$ cat src/rtl/muldiv_issue_ctrl.sv
// Issue controller for the M-extension MULDIV unit: hands one decoded M instruction
// to MULDIV, waits out the multiply latency or the divide busy window, and presents the result.
//
// state      | meaning
// S_IDLE     | ready for a request once MULDIV is quiet
// S_ISSUE    | start pulse to MULDIV, pick the wait path
// S_MUL_WAIT | counting down the fixed multiplier latency
// S_DIV_WAIT | polling MULDIV busy under a watchdog
// S_DONE     | result held for writeback handshake
module muldiv_issue_ctrl #(
  parameter int DATA_WIDTH  = 32,
  parameter int MUL_LATENCY = 1,
  parameter int DIV_TIMEOUT = 64
) (
  input  logic                  clk,
  input  logic                  rst,
  input  logic                  req_valid_i,
  output logic                  req_ready_o,
  input  logic [2:0]            req_funct3_i,
  input  logic [DATA_WIDTH-1:0] req_rs1_i,
  input  logic [DATA_WIDTH-1:0] req_rs2_i,
  input  logic [4:0]            req_rd_i,
  output logic [DATA_WIDTH-1:0] md_rs1_o,
  output logic [DATA_WIDTH-1:0] md_rs2_o,
  output logic [2:0]            md_funct3_o,
  output logic                  md_start_o,
  input  logic                  md_busy_i,
  input  logic [DATA_WIDTH-1:0] md_c_i,
  output logic                  wb_valid_o,
  input  logic                  wb_ready_i,
  output logic [4:0]            wb_rd_o,
  output logic [DATA_WIDTH-1:0] wb_data_o,
  output logic                  err_o
);

  localparam int CNT_W = (MUL_LATENCY > 1) ? $clog2(MUL_LATENCY + 1) : 1;
  localparam int WD_W  = (DIV_TIMEOUT > 1) ? $clog2(DIV_TIMEOUT + 1) : 1;

  typedef enum logic [2:0] {
    S_IDLE,
    S_ISSUE,
    S_MUL_WAIT,
    S_DIV_WAIT,
    S_DONE
  } state_e;

  state_e                state_q, state_d;
  logic [DATA_WIDTH-1:0] md_rs1_q, md_rs1_d;
  logic [DATA_WIDTH-1:0] md_rs2_q, md_rs2_d;
  logic [2:0]            md_funct3_q, md_funct3_d;
  logic [4:0]            rd_q, rd_d;
  logic [CNT_W-1:0]      cnt_q, cnt_d;
  logic [WD_W-1:0]       wd_q, wd_d;
  logic [DATA_WIDTH-1:0] wb_data_q, wb_data_d;
  logic                  err_q, err_d;

  assign req_ready_o = (state_q == S_IDLE) & ~md_busy_i & ~rst;
  assign md_start_o  = (state_q == S_ISSUE);
  assign wb_valid_o  = (state_q == S_DONE);
  assign md_rs1_o    = md_rs1_q;
  assign md_rs2_o    = md_rs2_q;
  assign md_funct3_o = md_funct3_q;
  assign wb_rd_o     = rd_q;
  assign wb_data_o   = wb_data_q;
  assign err_o       = err_q;

  always_comb begin
    state_d     = state_q;
    md_rs1_d    = md_rs1_q;
    md_rs2_d    = md_rs2_q;
    md_funct3_d = md_funct3_q;
    rd_d        = rd_q;
    cnt_d       = cnt_q;
    wd_d        = wd_q;
    wb_data_d   = wb_data_q;
    err_d       = err_q;
    case (state_q)
      S_IDLE: begin
        if (req_valid_i && req_ready_o) begin
          md_rs1_d    = req_rs1_i;
          md_rs2_d    = req_rs2_i;
          md_funct3_d = req_funct3_i;
          rd_d        = req_rd_i;
          state_d     = S_ISSUE;
        end
      end
      S_ISSUE: begin
        if (!md_funct3_q[2]) begin
          if (MUL_LATENCY == 0) begin
            wb_data_d = md_c_i;
            state_d   = S_DONE;
          end else begin
            cnt_d   = CNT_W'(MUL_LATENCY);
            state_d = S_MUL_WAIT;
          end
        end else if (!md_busy_i) begin
          // divide-by-zero, overflow and fused remainder finish without busy
          wb_data_d = md_c_i;
          state_d   = S_DONE;
        end else begin
          wd_d    = '0;
          state_d = S_DIV_WAIT;
        end
      end
      S_MUL_WAIT: begin
        cnt_d = cnt_q - CNT_W'(1);
        if (cnt_q == CNT_W'(1)) begin
          wb_data_d = md_c_i;
          state_d   = S_DONE;
        end
      end
      S_DIV_WAIT: begin
        if (!md_busy_i) begin
          wb_data_d = md_c_i;
          state_d   = S_DONE;
        end else begin
          wd_d = wd_q + WD_W'(1);
          if (wd_q == WD_W'(DIV_TIMEOUT - 1)) begin
            err_d     = 1'b1;
            wb_data_d = '1;
            state_d   = S_DONE;
          end
        end
      end
      S_DONE: begin
        if (wb_ready_i) state_d = S_IDLE;
      end
      default: state_d = S_IDLE;
    endcase
  end

  always_ff @(posedge clk) begin
    if (rst) begin
      state_q     <= S_IDLE;
      md_rs1_q    <= '0;
      md_rs2_q    <= '0;
      md_funct3_q <= '0;
      rd_q        <= '0;
      cnt_q       <= '0;
      wd_q        <= '0;
      wb_data_q   <= '0;
      err_q       <= 1'b0;
    end else begin
      state_q     <= state_d;
      md_rs1_q    <= md_rs1_d;
      md_rs2_q    <= md_rs2_d;
      md_funct3_q <= md_funct3_d;
      rd_q        <= rd_d;
      cnt_q       <= cnt_d;
      wd_q        <= wd_d;
      wb_data_q   <= wb_data_d;
      err_q       <= err_d;
    end
  end

endmodule
$ cat config.mk
export PLATFORM = asap7
export DESIGN_NAME = muldiv_issue_ctrl
export DESIGN_NICKNAME = d
export VERILOG_FILES = /design/src/rtl/muldiv_issue_ctrl.sv
export SDC_FILE = /design/constraint.sdc
export NUM_CORES = 1
export LEC_CHECK = 0
export BUFFER_PORTS_ARGS = -buffer_cell BUFx2_ASAP7_75t_R
export CORE_MARGIN = 0.5
export CORE_UTILIZATION = 55
export CORNER = WC
export CTS_BUF_LIST = BUFx8_ASAP7_75t_R
export DETAILED_ROUTE_END_ITERATION = 6
export PLACE_DENSITY = 0.92
export REMOVE_ABC_BUFFERS = 1
export SLEW_MARGIN = 25
export SYNTH_ARGS = -nofsm -noshare
export SYNTH_HDL_FRONTEND = slang
export SYNTH_SLANG_ARGS = --single-unit
$ cat constraint.sdc
# times in ps, capacitances in fF
create_clock -name clk -period 710 [get_ports clk]
set_input_delay 213 -clock clk [delete_from_list [all_inputs] [get_ports clk]]
set_output_delay 213 -clock clk [all_outputs]
set_load 2 [all_outputs]
* After elaboration in Yosys (flattened, before gate mapping)
Cells that the tools add are included.
Word-level totals: register bits 116, logic and storage cells 60
Cells by class: reduce and logical (&&, ||, !) cells 11, multiplexer cells 20, bitwise operators 4, add/sub/neg operators 2, equality and inequality tests 14
Operator list (number):
- $mux W32 | 5
- $pmux W32 S3 | 1
- $mux W3 | 7
- $mux W7 | 3
- $pmux W3 S5 | 1
- $pmux W7 S2 | 1
- $ne A2 B1 Y1 const B | 4
- $ne A2 B2 Y1 const B | 4
- $reduce_and A4 Y1 | 2
- $add A7 B1 Y7 const B | 1
- $eq A7 B6 Y1 const B | 1
- $eq A3 B2 Y1 const B | 2
- $reduce_and A5 Y1 | 1
- $reduce_and A2 Y1 | 2
- $reduce_bool A2 Y1 | 2
- $eq A3 B1 Y1 const B | 1
- $eq A3 B3 Y1 const B | 1
- $logic_not A3 Y1 | 1
- $ne A3 B3 Y1 const B | 1
- $reduce_and A3 Y1 | 1
- $reduce_bool A3 Y1 | 1
- $and A1 B1 Y1 | 2
- $not A1 Y1 | 2
- $pmux W1 S2 | 1
- other kinds (3) | 3

* Longest topological paths before layout
Gate-level depths: netlist (run 1).
depth in word-level cells 6, gate-level depth with buffers 9, gate-level depth less buffers 5

* Least setup slack after synthesis (run 1)
OpenSTA, ideal clock, no wires.
path kind input to register, from in rst, to reg md_rs2_q[0] (netlist: md_rs2_o[0]), path slack 179.0 ps, setup time 27.6 ps, stages on the path 9, arrival time 503.5 ps, path buffers 4, cells stage by stage BUFx6f NOR2x2 NAND2x1 OR4x1 BUFx6f BUFx3 NAND2x1 OA211x2 BUFx2
On the way: longest elaborated chain between the ends 4
RTL lines:
- from (decl) | RTL line 16 | input logic rst,
- $not A1 Y1 | RTL line 57 | assign req_ready_o = (state_q == S_IDLE) & ~md_busy_i & ~rst;
- $and A1 B1 Y1 | RTL line 57
- $logic_and A1 B1 Y1 | RTL line 79 | if (req_valid_i && req_ready_o) begin
- $reduce_and A2 Y1 (no line)
- to (signal assigned) | RTL line 146 | md_rs2_q <= md_rs2_d;
- to (decl) | RTL line 49 | logic [DATA_WIDTH-1:0] md_rs2_q, md_rs2_d;
Several ways; a longest one is shown, not always the timed one. A chain may end at the register's enable or synchronous reset.

* Final worst setup path (run 1)
from in rst, to out req_ready_o
On the way: longest elaborated chain between the ends 2
RTL lines:
- $not A1 Y1 | RTL line 57
- $and A1 B1 Y1 | RTL line 57
- to (decl) | RTL line 18 | output logic req_ready_o,
Every way passes these cells.

==> impl_results.md, run 1 <==
* Critical-path top delay cell: BUFx2
* Sw frac at 0.296
* Worst Hold Class: flip-flop to flip-flop
* Crit-path leading delay family: buffers and inverters
* Hold Path Depth at 1
* Sequential share of the synthesized area at 0.426
* Final core occ at 0.627
* Post-CTS Hold Buffers at 0
* Die area at approximately 170 µm²
* Critical Path Stages at 4
* Initial cell density of the core at 0.560
* Via density at between 6 and 7
* Final WL at 1360 µm
* Clock Tree Root: BUFx8
* Post-Syn Area at 79.4 µm²
* Largest stage delay on the critical path at just under 50 ps
* Post-CTS Setup Inserts at 0
* Total power at 492 µW
* Critical path required time at 497 ps
* Antenna diode count at 0
* Crit Path Class: primary input to primary output
* Min Tclk post-route at 573 ps
* Clock buffer depth at 2
* Final Cycle Share at 0.807
* Logic pwr share at 0.296
* Die Ht at approximately 13 µm
* WL M3 at 611 µm
* Area leader, netlist: DFFHQNx1
* M4 wire length at between 150 and 200 µm
* Area Growth Syn to Fin at 11.9%
* Worst-margin pin slew at around 220 ps
* Critical Path AT at 360 ps
* WL per Instance at 1.63 µm
* Multi-input combinational cell area at ~27 µm²
* Cell mode on critical path: BUFx2
* CTS sink count at between 100 and 150
* Synthesized-area fraction occupied by xor and xnor cells at 0.00404
* Max Slew Vio Count at 0
* Maximum VDD drop at between 2 and 2.5 mV
* Max-Cap Viols at 0
* Reg2Reg Capture Point: wb_data_o[2]
* Largest family of logic cells by synthesized area: buffers and inverters
* Initial DRC Count at 154
* Reg clk slew, reported paths at between 20 and 25 ps
* GPL Wtd Cong at about 0.56
* Ys Warns at 1
* TritonCTS Buffers at 17
* 1st-pass router iterations at 2
* Post-CTS resize count at 0
* M2 WL at about 490 µm
* Proportion of layout cells with a drive suffix above 1 at 0.502
* Static leakage at ~1200 nW
* Worst skew pair latency at 86 ps
* Power per Cell Area at around 5500 nW/µm²
* Dpl hpwl at a little over 1000 µm
* Flop-to-flop setup slack at 222 ps
* DR vias at between 5000 and 6000
* Register Area at ~34 µm²
* Cells after Synth at roughly 640
* Fill cell count at 729
* Hold Startpoint: err_o
* CTS tree: built
* Syn_area_per_cell at 0.125 µm²
* P_sw at 146 µW
* WP buf/inv at 2
* Part of the power in the clock network at 0.261
* H-Tree Depth at 4
* Global route overflow at 0
* Die Wd at roughly 13 µm
* Largest net degree at the start of global routing at 77
* Synth unique cells at 28
* Fmax at around 1700 MHz
* Status: completed
* Rel. slew slack at 0.321
* CP max FO at 7
* Hold endpoint: err_o
* Complex-gate fraction of the synthesized area at 0.176
* Simple-gate portion of the synthesized area at 0.159
* Area contributors post-synth: DFFHQNx1 43%, OA211x2 16%, NAND2x1 12%
* Unrepaired setup endpoints after global routing: no
* # DRC at 0
* Number of global-route vias before repair at 5060
* Register share of total power at 0.443
* Worst Reg-to-Reg Cells at 6
* # rows at 44
* Area share of the largest cell type after synthesis at 0.426
* Adder-Cell Fraction of Synth Area at 0
* Total GRT Usage at 0.0993
* Crit. End Element: primary output
* Nets@finish at ~840
* Final Hold Vio Count at 0
* Cell-internal power at 345 µW
* Reg2reg start: state_q[1]
* Final Skew at between 5 and 6 ps
* First-pass GRT wire length at ~2100 µm
* Core ar. at roughly 140 µm²
* Setup-failing EPs final at 0
* Antenna-violating nets left at 0
* FF+latch count, synth at about 120
* Number of I/O pins at ~220
* IO Port Bufs at 216
* CP Launch Type: primary input
* Crit-path cells: BUFx2 > NOR2x2 > AND2x2 > BUFx2
per-stage QoR:
stage / instances / setup TNS (ps) / instance area [µm²] / hold WS (ps) / setup WS [ps]
after detailed placement: 804 / 0 / 84.9 / 79.2 / 132
after global placement: 804 / 0 / 84.9 / 79.3 / 136
final: 835 / 0 / 88.9 / 81.8 / 137
after global routing: 835 / 0 / 88.9 / 83.7 / 122
after CTS: 835 / 0 / 88.9 / 80.7 / 139
after floorplan: 493 / -32997 / 65.8 / 75.1 / -458
flip-flops by register name, summed over array words and instances, names as in the netlist:
register / cells
state_q: 3
cnt_q: 1
md_rs1_o: 32
wd_q: 7
md_funct3_o: 3
wb_data_o: 32
md_rs2_o: 32
err_o: 1
wb_rd_o: 5
layout make-up:
| type | instances | area share |
|---|---|---|
| inverter | 113 | 0.0562 |
| multi-input combinational | 264 | 0.303 |
| sequential | 116 | 0.380 |
| clock inverter | 13 | 0.00951 |
| clock buffer | 18 | 0.0354 |
| tap | 88 | 0.0289 |
| timing repair buffer | 223 | 0.186 |
worst reg2reg max path: cells and delay by family, from the launching register on:
| family | cells | stage delay, ps |
|---|---|---|
| buffers and inverters | 2 | 131 |
| AOI/OAI and AO/OA | 2 | 139 |
| and+or+nand+nor | 2 | 98 |
| DFF | 1 | 111 |
power groups by stage:
stage | Combinational (mW) | Sequential (mW) | Clock (mW)
finish | 0.146 | 0.218 | 0.129
floorplan | 0.122 | 0.220 | 0
global route | 0.154 | 0.219 | 0.136
detailed placement | 0.146 | 0.223 | 0
CTS | 0.146 | 0.218 | 0.131
global placement | 0.144 | 0.223 | 0
synth_stat cells, drive strengths merged:
cell and number:
OA22 1, OA211 106, XOR2 2, OR4 5
AND4 1, AO32 2, BUF 144, AOI22 1
AO221 1, OR2 5, AND5 1, INV 113
NOR2 4, OA21 1, AND2 5, OR5 2
AO21 3, AND3 7, DFFHQN 116, AOI21 4
OAI21 1, NAND2 109, OR3 3
metal layers:
metal,vias up,GRT usage,part of all wire
M7,-,0,0
M4,142,0.0472,0.12
M6,0,0,0
M5,0,0.0468,0.070
M1,2125,-,-
M3,385,0.182,0.45
M2,2668,0.214,0.36
worst max-delay path by stage:
stage / startpoint / endpoint / slack [ps]
final: rst / req_ready_o / 137
after global routing: state_q[2] / wb_valid_o / 122
after CTS: rst / req_ready_o / 139
after detailed placement: md_busy_i / wb_data_o[2] / 132
after global placement: md_busy_i / wb_data_o[4] / 136
after floorplan: md_busy_i / md_funct3_o[0] / -458
cells in the final DEF, fill, tap and decap left out:
cell type,netlist,final
INVx3,1,6
AND4x1,1,1
AOI22x1,1,1
OR4x1,5,5
INVx1,112,114
OA22x2,1,1
BUFx6f,6,4
AO21x1,3,2
INVx5,0,1
NAND2x1,109,109
OA211x2,106,106
AO21x2,0,1
OAI21x1,1,1
NOR2x1,3,3
BUFx2,33,219
OA21x2,1,1
AO221x1,1,1
NOR2x2,1,1
AND5x1,1,1
INVx2,0,4
BUFx8,0,18
OR3x1,3,3
AND3x1,7,7
AND2x2,5,5
OR2x2,5,5
INVx4,0,1
OR5x1,2,2
XOR2x2,2,2
AOI21x1,4,4
DFFHQNx1,116,116
AO32x1,2,2
cells by family (layout without fill, tap and decap cells):
| group | after synthesis | after routing |
|---|---|---|
| compound gates | 120 | 120 |
| xor+xnor | 2 | 2 |
| buf+inv | 257 | 367 |
| flops | 116 | 116 |
| simple gates | 142 | 142 |
Power figures use the tool's default switching activity.
==> inputs of run 2 (changes only) <==
- CORE_UTILIZATION: 55 -> 53
- PLACE_DENSITY: 0.92 -> 0.89
- clock period: 710 -> 589 ps (I/O delays scaled with it)
==> run 2 against run 1 <==
  * Utilization down 2.0 points
  * Sequential power grew 20%
  * Critical endpoint is now wb_valid_o
  * Non-clock buffer count grew 6
  * Global-route usage down 0.21 points
  * Count of clock-buffer cells in the layout unchanged
==> impl_results.md, run 2 (synthesized netlist as in run 1, its figures left out) <==
* Rel. slew slack at 0.481 (+0.160)
* Setup ws final at 58.8 ps (-78.0 ps)
* Hold Path Depth at 1 (unchanged)
* # rows at 45 (+2.3%)
* Max-Cap Viols at 0 (unchanged)
* Antenna-violating nets left at 0 (unchanged)
* Die area at 175 µm² (+3.5%)
* GPL Wtd Cong at 0.563 (+1.3%)
* Hold Startpoint: err_o
* Flop-to-flop setup slack at 145 ps (-77 ps)
* Final Hold Vio Count at 0 (unchanged)
* DR vias at 5235 (-1.6%)
* IO Port Bufs at 216 (unchanged)
* M2 WL at 512 µm (+3.6%)
* Unrepaired setup endpoints after global routing: no
* Area Growth Syn to Fin at 12.8%
* First-pass GRT wire length at 2240 µm (+4.4%)
* Nets@finish at 850 (+0.71%)
* Worst skew pair latency at 86 ps (about the same)
* 1st-pass router iterations at 4 (+2)
* Worst-margin pin slew at 166 ps (-51.3 ps)
* Final Skew at 5.20 ps (-0.0000800 ps)
* Crit Path Class: flip-flop to primary output
* WL M3 at 618 µm (+1.1%)
* Maximum VDD drop at 2.13 mV (-3.3%)
* Worst Reg-to-Reg Cells at 6 (unchanged)
* Reg2Reg Capture Point: wb_data_o[30]
* H-Tree Depth at 4 (unchanged)
* CP Launch Type: flip-flop
* Crit. Startpoint: state_q[2]
* Fin cells at 844 (+1.1%)
* Power per Cell Area at 6650 nW/µm² (+20%)
* CP max FO at 7 (unchanged)
* Via density at 6.20 (-2.6%)
* WL per Instance at 1.64 µm (+0.24%)
* Proportion of layout cells with a drive suffix above 1 at 0.505 (+0.00330)
* Max Slew Vio Count at 0 (unchanged)
* Number of global-route vias before repair at 5129 (+1.4%)
* Post-route cell area at 89.6 µm² (+0.77%)
* Critical path required time at 412 ps (-85 ps)
* Initial cell density of the core at 0.538 (-0.0222)
* Die Ht at 13.2 µm (+1.7%)
* Initial DRC Count at 87 (-44%)
* Min Tclk post-route at approximately 530 ps
* Final WL at 1380 µm (+1.3%)
* Fmax at about 1900 MHz
* Worst Hold Class: flip-flop to flip-flop
* Clock buffer depth at 2 (unchanged)
* Die Wd at 13.2 µm (+1.7%)
* CTS tree: built
* Antenna diode count at 0 (unchanged)
* Reg2reg start: state_q[1]
* Most frequent cells in the layout: 220 x BUFx2, 116 x DFFHQNx1, 115 x INVx1
* Static leakage at 1250 nW (+1.1%)
* Crit path to: wb_valid_o
* Largest net degree at the start of global routing at 44 (-43%)
* TritonCTS Buffers at 17 (unchanged)
* CTS sink count at 116 (unchanged)
* # DRC at 0 (unchanged)
* Status: completed
* Dpl hpwl at 1010 µm (+0.89%)
* Total GRT Usage at 0.0972 (-0.00206)
* Reg clk slew, reported paths at 21 ps (about the same)
* Most common cell after layout, fill and taps aside: BUFx2
* Pre-CTS setup slack at 57.7 ps (-74.3 ps)
* Cells after DPL at 812 (+1.0%)
* Post-CTS resize count at 0 (unchanged)
* Setup-failing EPs final at 0 (unchanged)
* Final Cycle Share at 0.900
* Post-CTS Setup Inserts at 0 (unchanged)
* Critical Path AT at 354 ps (-7 ps)
* Post-CTS Hold Buffers at 0 (unchanged)
* Global route overflow at 0 (unchanged)
* Core ar. at 148 µm² (+4.1%)
* Top Layer Used: M5
* Cell Area, Placed at 85.6 µm² (+0.77%)
* M4 wire length at 129 µm (-19%)
* Crit. End Element: primary output
* Number of I/O pins at 217 (unchanged)
* Clock Tree Root: BUFx8
-- run 2: layer usage --
| layer | global-route usage | up-vias |
|---|---|---|
| M1 | - | 2138 |
| M2 | 0.209 | 2594 |
| M3 | 0.177 | 346 |
| M4 | 0.0379 | 157 |
| M5 | 0.0581 | 0 |
| M6 | 0 | 0 |
| M7 | 0 | - |
-- run 2: where the power goes --
group	internal [mW]	switching [mW]	total, mW
Clock	0.0861	0.0698	0.156
Combinational	0.0923	0.0839	0.177
Sequential	0.239	0.0231	0.262
-- run 2: worst min-delay path by stage --
stage | end | slack, ps
6_report | err_o | 82
4_1_cts | err_o | 82
3_5_place_dp | err_o | 81
3_3_place_gp | err_o | 79
5_1_grt | err_o | 84
2_1_floorplan | err_o | 75
-- run 2: per-stage QoR --
stage                     power, mW  utilization  hold WS (ps)  TNS (ps)
after floorplan               0.413            -          75.1    -39116
after global placement        0.443        0.580          78.8         0
after detailed placement      0.445        0.580          81.4         0
after CTS                     0.598        0.607          81.7         0
after global routing          0.615        0.607          84.2         0
final                         0.596        0.607          81.7         0
-- run 2: area by class of cell --
| class | count | area, µm² |
|---|---|---|
| fill | 776 | 58.0 |
| sequential | 116 | 33.8 |
| multi-input combinational | 264 | 27.0 |
| timing repair buffer | 229 | 17.1 |
| inverter | 113 | 5.00 |
| clock buffer | 18 | 3.15 |
| tap | 90 | 2.62 |
| clock inverter | 14 | 0.875 |
-- run 2: critical path, cell delays in order, from the launching register on --
cell,delay (ps)
DFFHQNx1,105
INVx1,57
AND3x1,63
BUFx2,41
==> inputs of run 3 (changes only) <==
- CORE_UTILIZATION: 53 -> 52
- CTS_BUF_LIST: BUFx8_ASAP7_75t_R -> unset
- CTS_CLUSTER_DIAMETER: unset -> 40
- PLACE_DENSITY: 0.89 -> 0.88
- RECOVER_POWER: unset -> 100
==> run 3 against run 2 <==
  * The run now ends with max-slew violations unresolved
  * Combinational power about the same
  * Via count is 0.55% higher
  * Power up 8.1%
  * Non-clock buffer count fell by 2
  * Wire length up 1.0%
  * Worst setup slack got worse by 40 ps
  * Clock skew up 2.4 ps
  * Global-route usage increased by 0.068 points
  * First-iteration DRC count up 10%
  * Critical path depth is the same
==> impl_results.md, run 3 (synthesized netlist as in run 1, its figures left out) <==
* Status: complete, but fails checks
* Failing checks: max-slew violations
* Worst Reg-to-Reg Cells at 6 (unchanged)
* CTS tree: built
* Critical path required time at 412 ps (about the same)
* DR vias at 5264 (+0.55%)
* Maximum VDD drop at 1.98 mV (-6.6%)
* Crit. End Element: primary output
* Register share of total power at 0.408 (-0.033)
* Post-CTS Setup Inserts at 0 (unchanged)
* Critical Path AT at 394 ps (+40 ps)
* WP buf/inv at 2 (unchanged)
* Antenna-violating nets left at 0 (unchanged)
* Initial cell density of the core at 0.531 (-0.00708)
* Most frequent cells in the layout: 225 x BUFx2, 116 x DFFHQNx1, 113 x INVx1
* Fmax at 1750 MHz (-7.1%)
* Post-CTS resize count at 0 (unchanged)
* Total GRT Usage at 0.0979 (+0.000675)
* 1st-pass router iterations at 2 (-2)
* Sw frac at 0.280 (-0.0166)
* CTS sink count at 116 (unchanged)
* Initial DRC Count at 96 (+10%)
* Dpl hpwl at 1030 µm (+1.6%)
* Cells after DPL at 810 (-0.25%)
* Unrepaired setup endpoints after global routing: no
* Final core occ at 0.603 (-0.00360)
* Crit-path cells: INVx1 > AND3x1 > BUFx2
* Most common cell after layout, fill and taps aside: BUFx2
* TritonCTS Buffers at 17 (unchanged)
* Max Slew Vio Count at 57 (+57)
* Critical-path top delay cell: DFFHQNx1
* Power per Cell Area at 7140 nW/µm² (+7.3%)
* Largest stage delay on the critical path at 108 ps (+3 ps)
* H-Tree Depth at 4 (unchanged)
* # rows at 45 (unchanged)
* Die Wd at 13.4 µm (+0.88%)
* Final WL at 1390 µm (+1.0%)
* Proportion of layout cells with a drive suffix above 1 at 0.505 (about the same)
* Crit Path Class: flip-flop to primary output
* # DRC at 0 (unchanged)
* Setup ws final at 18.3 ps (-40.4 ps)
* Critical Path Stages at 3 (unchanged)
* Antenna diode count at 0 (unchanged)
* Part of the power in the clock network at 0.316 (+0.054)
* Logic pwr share at 0.276 (-0.021)
* Clock buffer depth at 2 (unchanged)
* WL per Instance at 1.66 µm (+1.3%)
* Final Skew at 7.61 ps (+2.40 ps)
* Static leakage at 1270 nW (+1.3%)
* Cell-internal power at 462 µW (+11%)
* Number of I/O pins at 217 (unchanged)
* IO Port Bufs at 216 (unchanged)
* Global route overflow at 0 (unchanged)
* First-pass GRT wire length at 2250 µm (+0.31%)
* Total power at 644 µW (+8.1%)
* Final Cycle Share at 0.969 (+0.0687)
* Rel. slew slack at -0.162 (-0.643)
* Worst Hold Class: flip-flop to flip-flop
* Post-CTS Hold Buffers at 0 (unchanged)
* Worst-margin pin slew at 372 ps (+206 ps)
* Nets@finish at 848 (-0.24%)
* GPL Wtd Cong at 0.566 (+0.50%)
* Hold Path Depth at 1 (unchanged)
* Crit-path leading delay family: flip-flops
* CP max FO at 7 (unchanged)
* Reg clk slew, reported paths at 21 ps (about the same)
* Cell Area, Placed at 85.4 µm² (-0.17%)
* Post-route cell area at 90.3 µm² (+0.73%)
* Min Tclk post-route at 571 ps (+40.4 ps)
* Final Hold Vio Count at 0 (unchanged)
* Fin cells at 842 (-0.24%)
* Core ar. at 150 µm² (+1.3%)
* Number of global-route vias before repair at 5080 (-0.96%)
* Setup_tns at 0 ps (unchanged)
* Hold WS at 81.1 ps (-0.661 ps)
* Via density at 6.25 (+0.79%)
* Largest net degree at the start of global routing at 57 (+30%)
* Worst skew pair latency at 120 ps (+33 ps)
* Pre-CTS setup slack at 51.9 ps (-5.85 ps)
* CP Launch Type: flip-flop
* Clock Tree Root: BUFx4
* Die Ht at 13.4 µm (+0.88%)
* Die area at 178 µm² (+1.8%)
* Area Growth Syn to Fin at 13.6%
* Setup-failing EPs final at 0 (unchanged)
* Max-Cap Viols at 0 (unchanged)
* P_sw at 181 µW (+2.1%)
-- run 3: cell count changes in the layout (fill, tap and decap cells not counted), sizes merged --
cell / previous run / this run
BUF: 247 / 253
INV: 127 / 119
-- run 3: metal layers --
| metal | GRT usage | wire [µm] | vias to the layer above |
|---|---|---|---|
| M1 | - | - | 2134 |
| M2 | 0.215 | 518 | 2623 |
| M3 | 0.171 | 597 | 351 |
| M4 | 0.0440 | 161 | 156 |
| M5 | 0.0562 | 117 | 0 |
| M6 | 0 | 0 | 0 |
| M7 | 0 | 0 | - |
-- run 3: layout make-up --
cell class,count,area [µm²]
fillers,795,59.3
multi-input cells,264,27.0
inverters,113,4.94
flip-flops and latches,116,33.8
repair buffers,227,16.7
clock inverters,6,0.437
clock buffers,26,4.72
well taps,90,2.62
-- run 3: worst paths after layout --
kind / startpoint / endpoint / slack [ps]
worst max-delay path: state_q[2] / wb_valid_o / 18
worst min-delay path: err_o / err_o / 81
worst max register to register: state_q[0] / wb_data_o[13] / 27
worst min register to register: err_o / err_o / 81
-- run 3: power groups by stage --
stage | logic (mW) | clock network [mW] | registers [mW]
5_1_grt | 0.187 | 0.213 | 0.264
3_5_place_dp | 0.177 | 0 | 0.268
2_1_floorplan | 0.147 | 0 | 0.266
3_3_place_gp | 0.175 | 0 | 0.268
6_report | 0.178 | 0.204 | 0.263
4_1_cts | 0.178 | 0.206 | 0.263
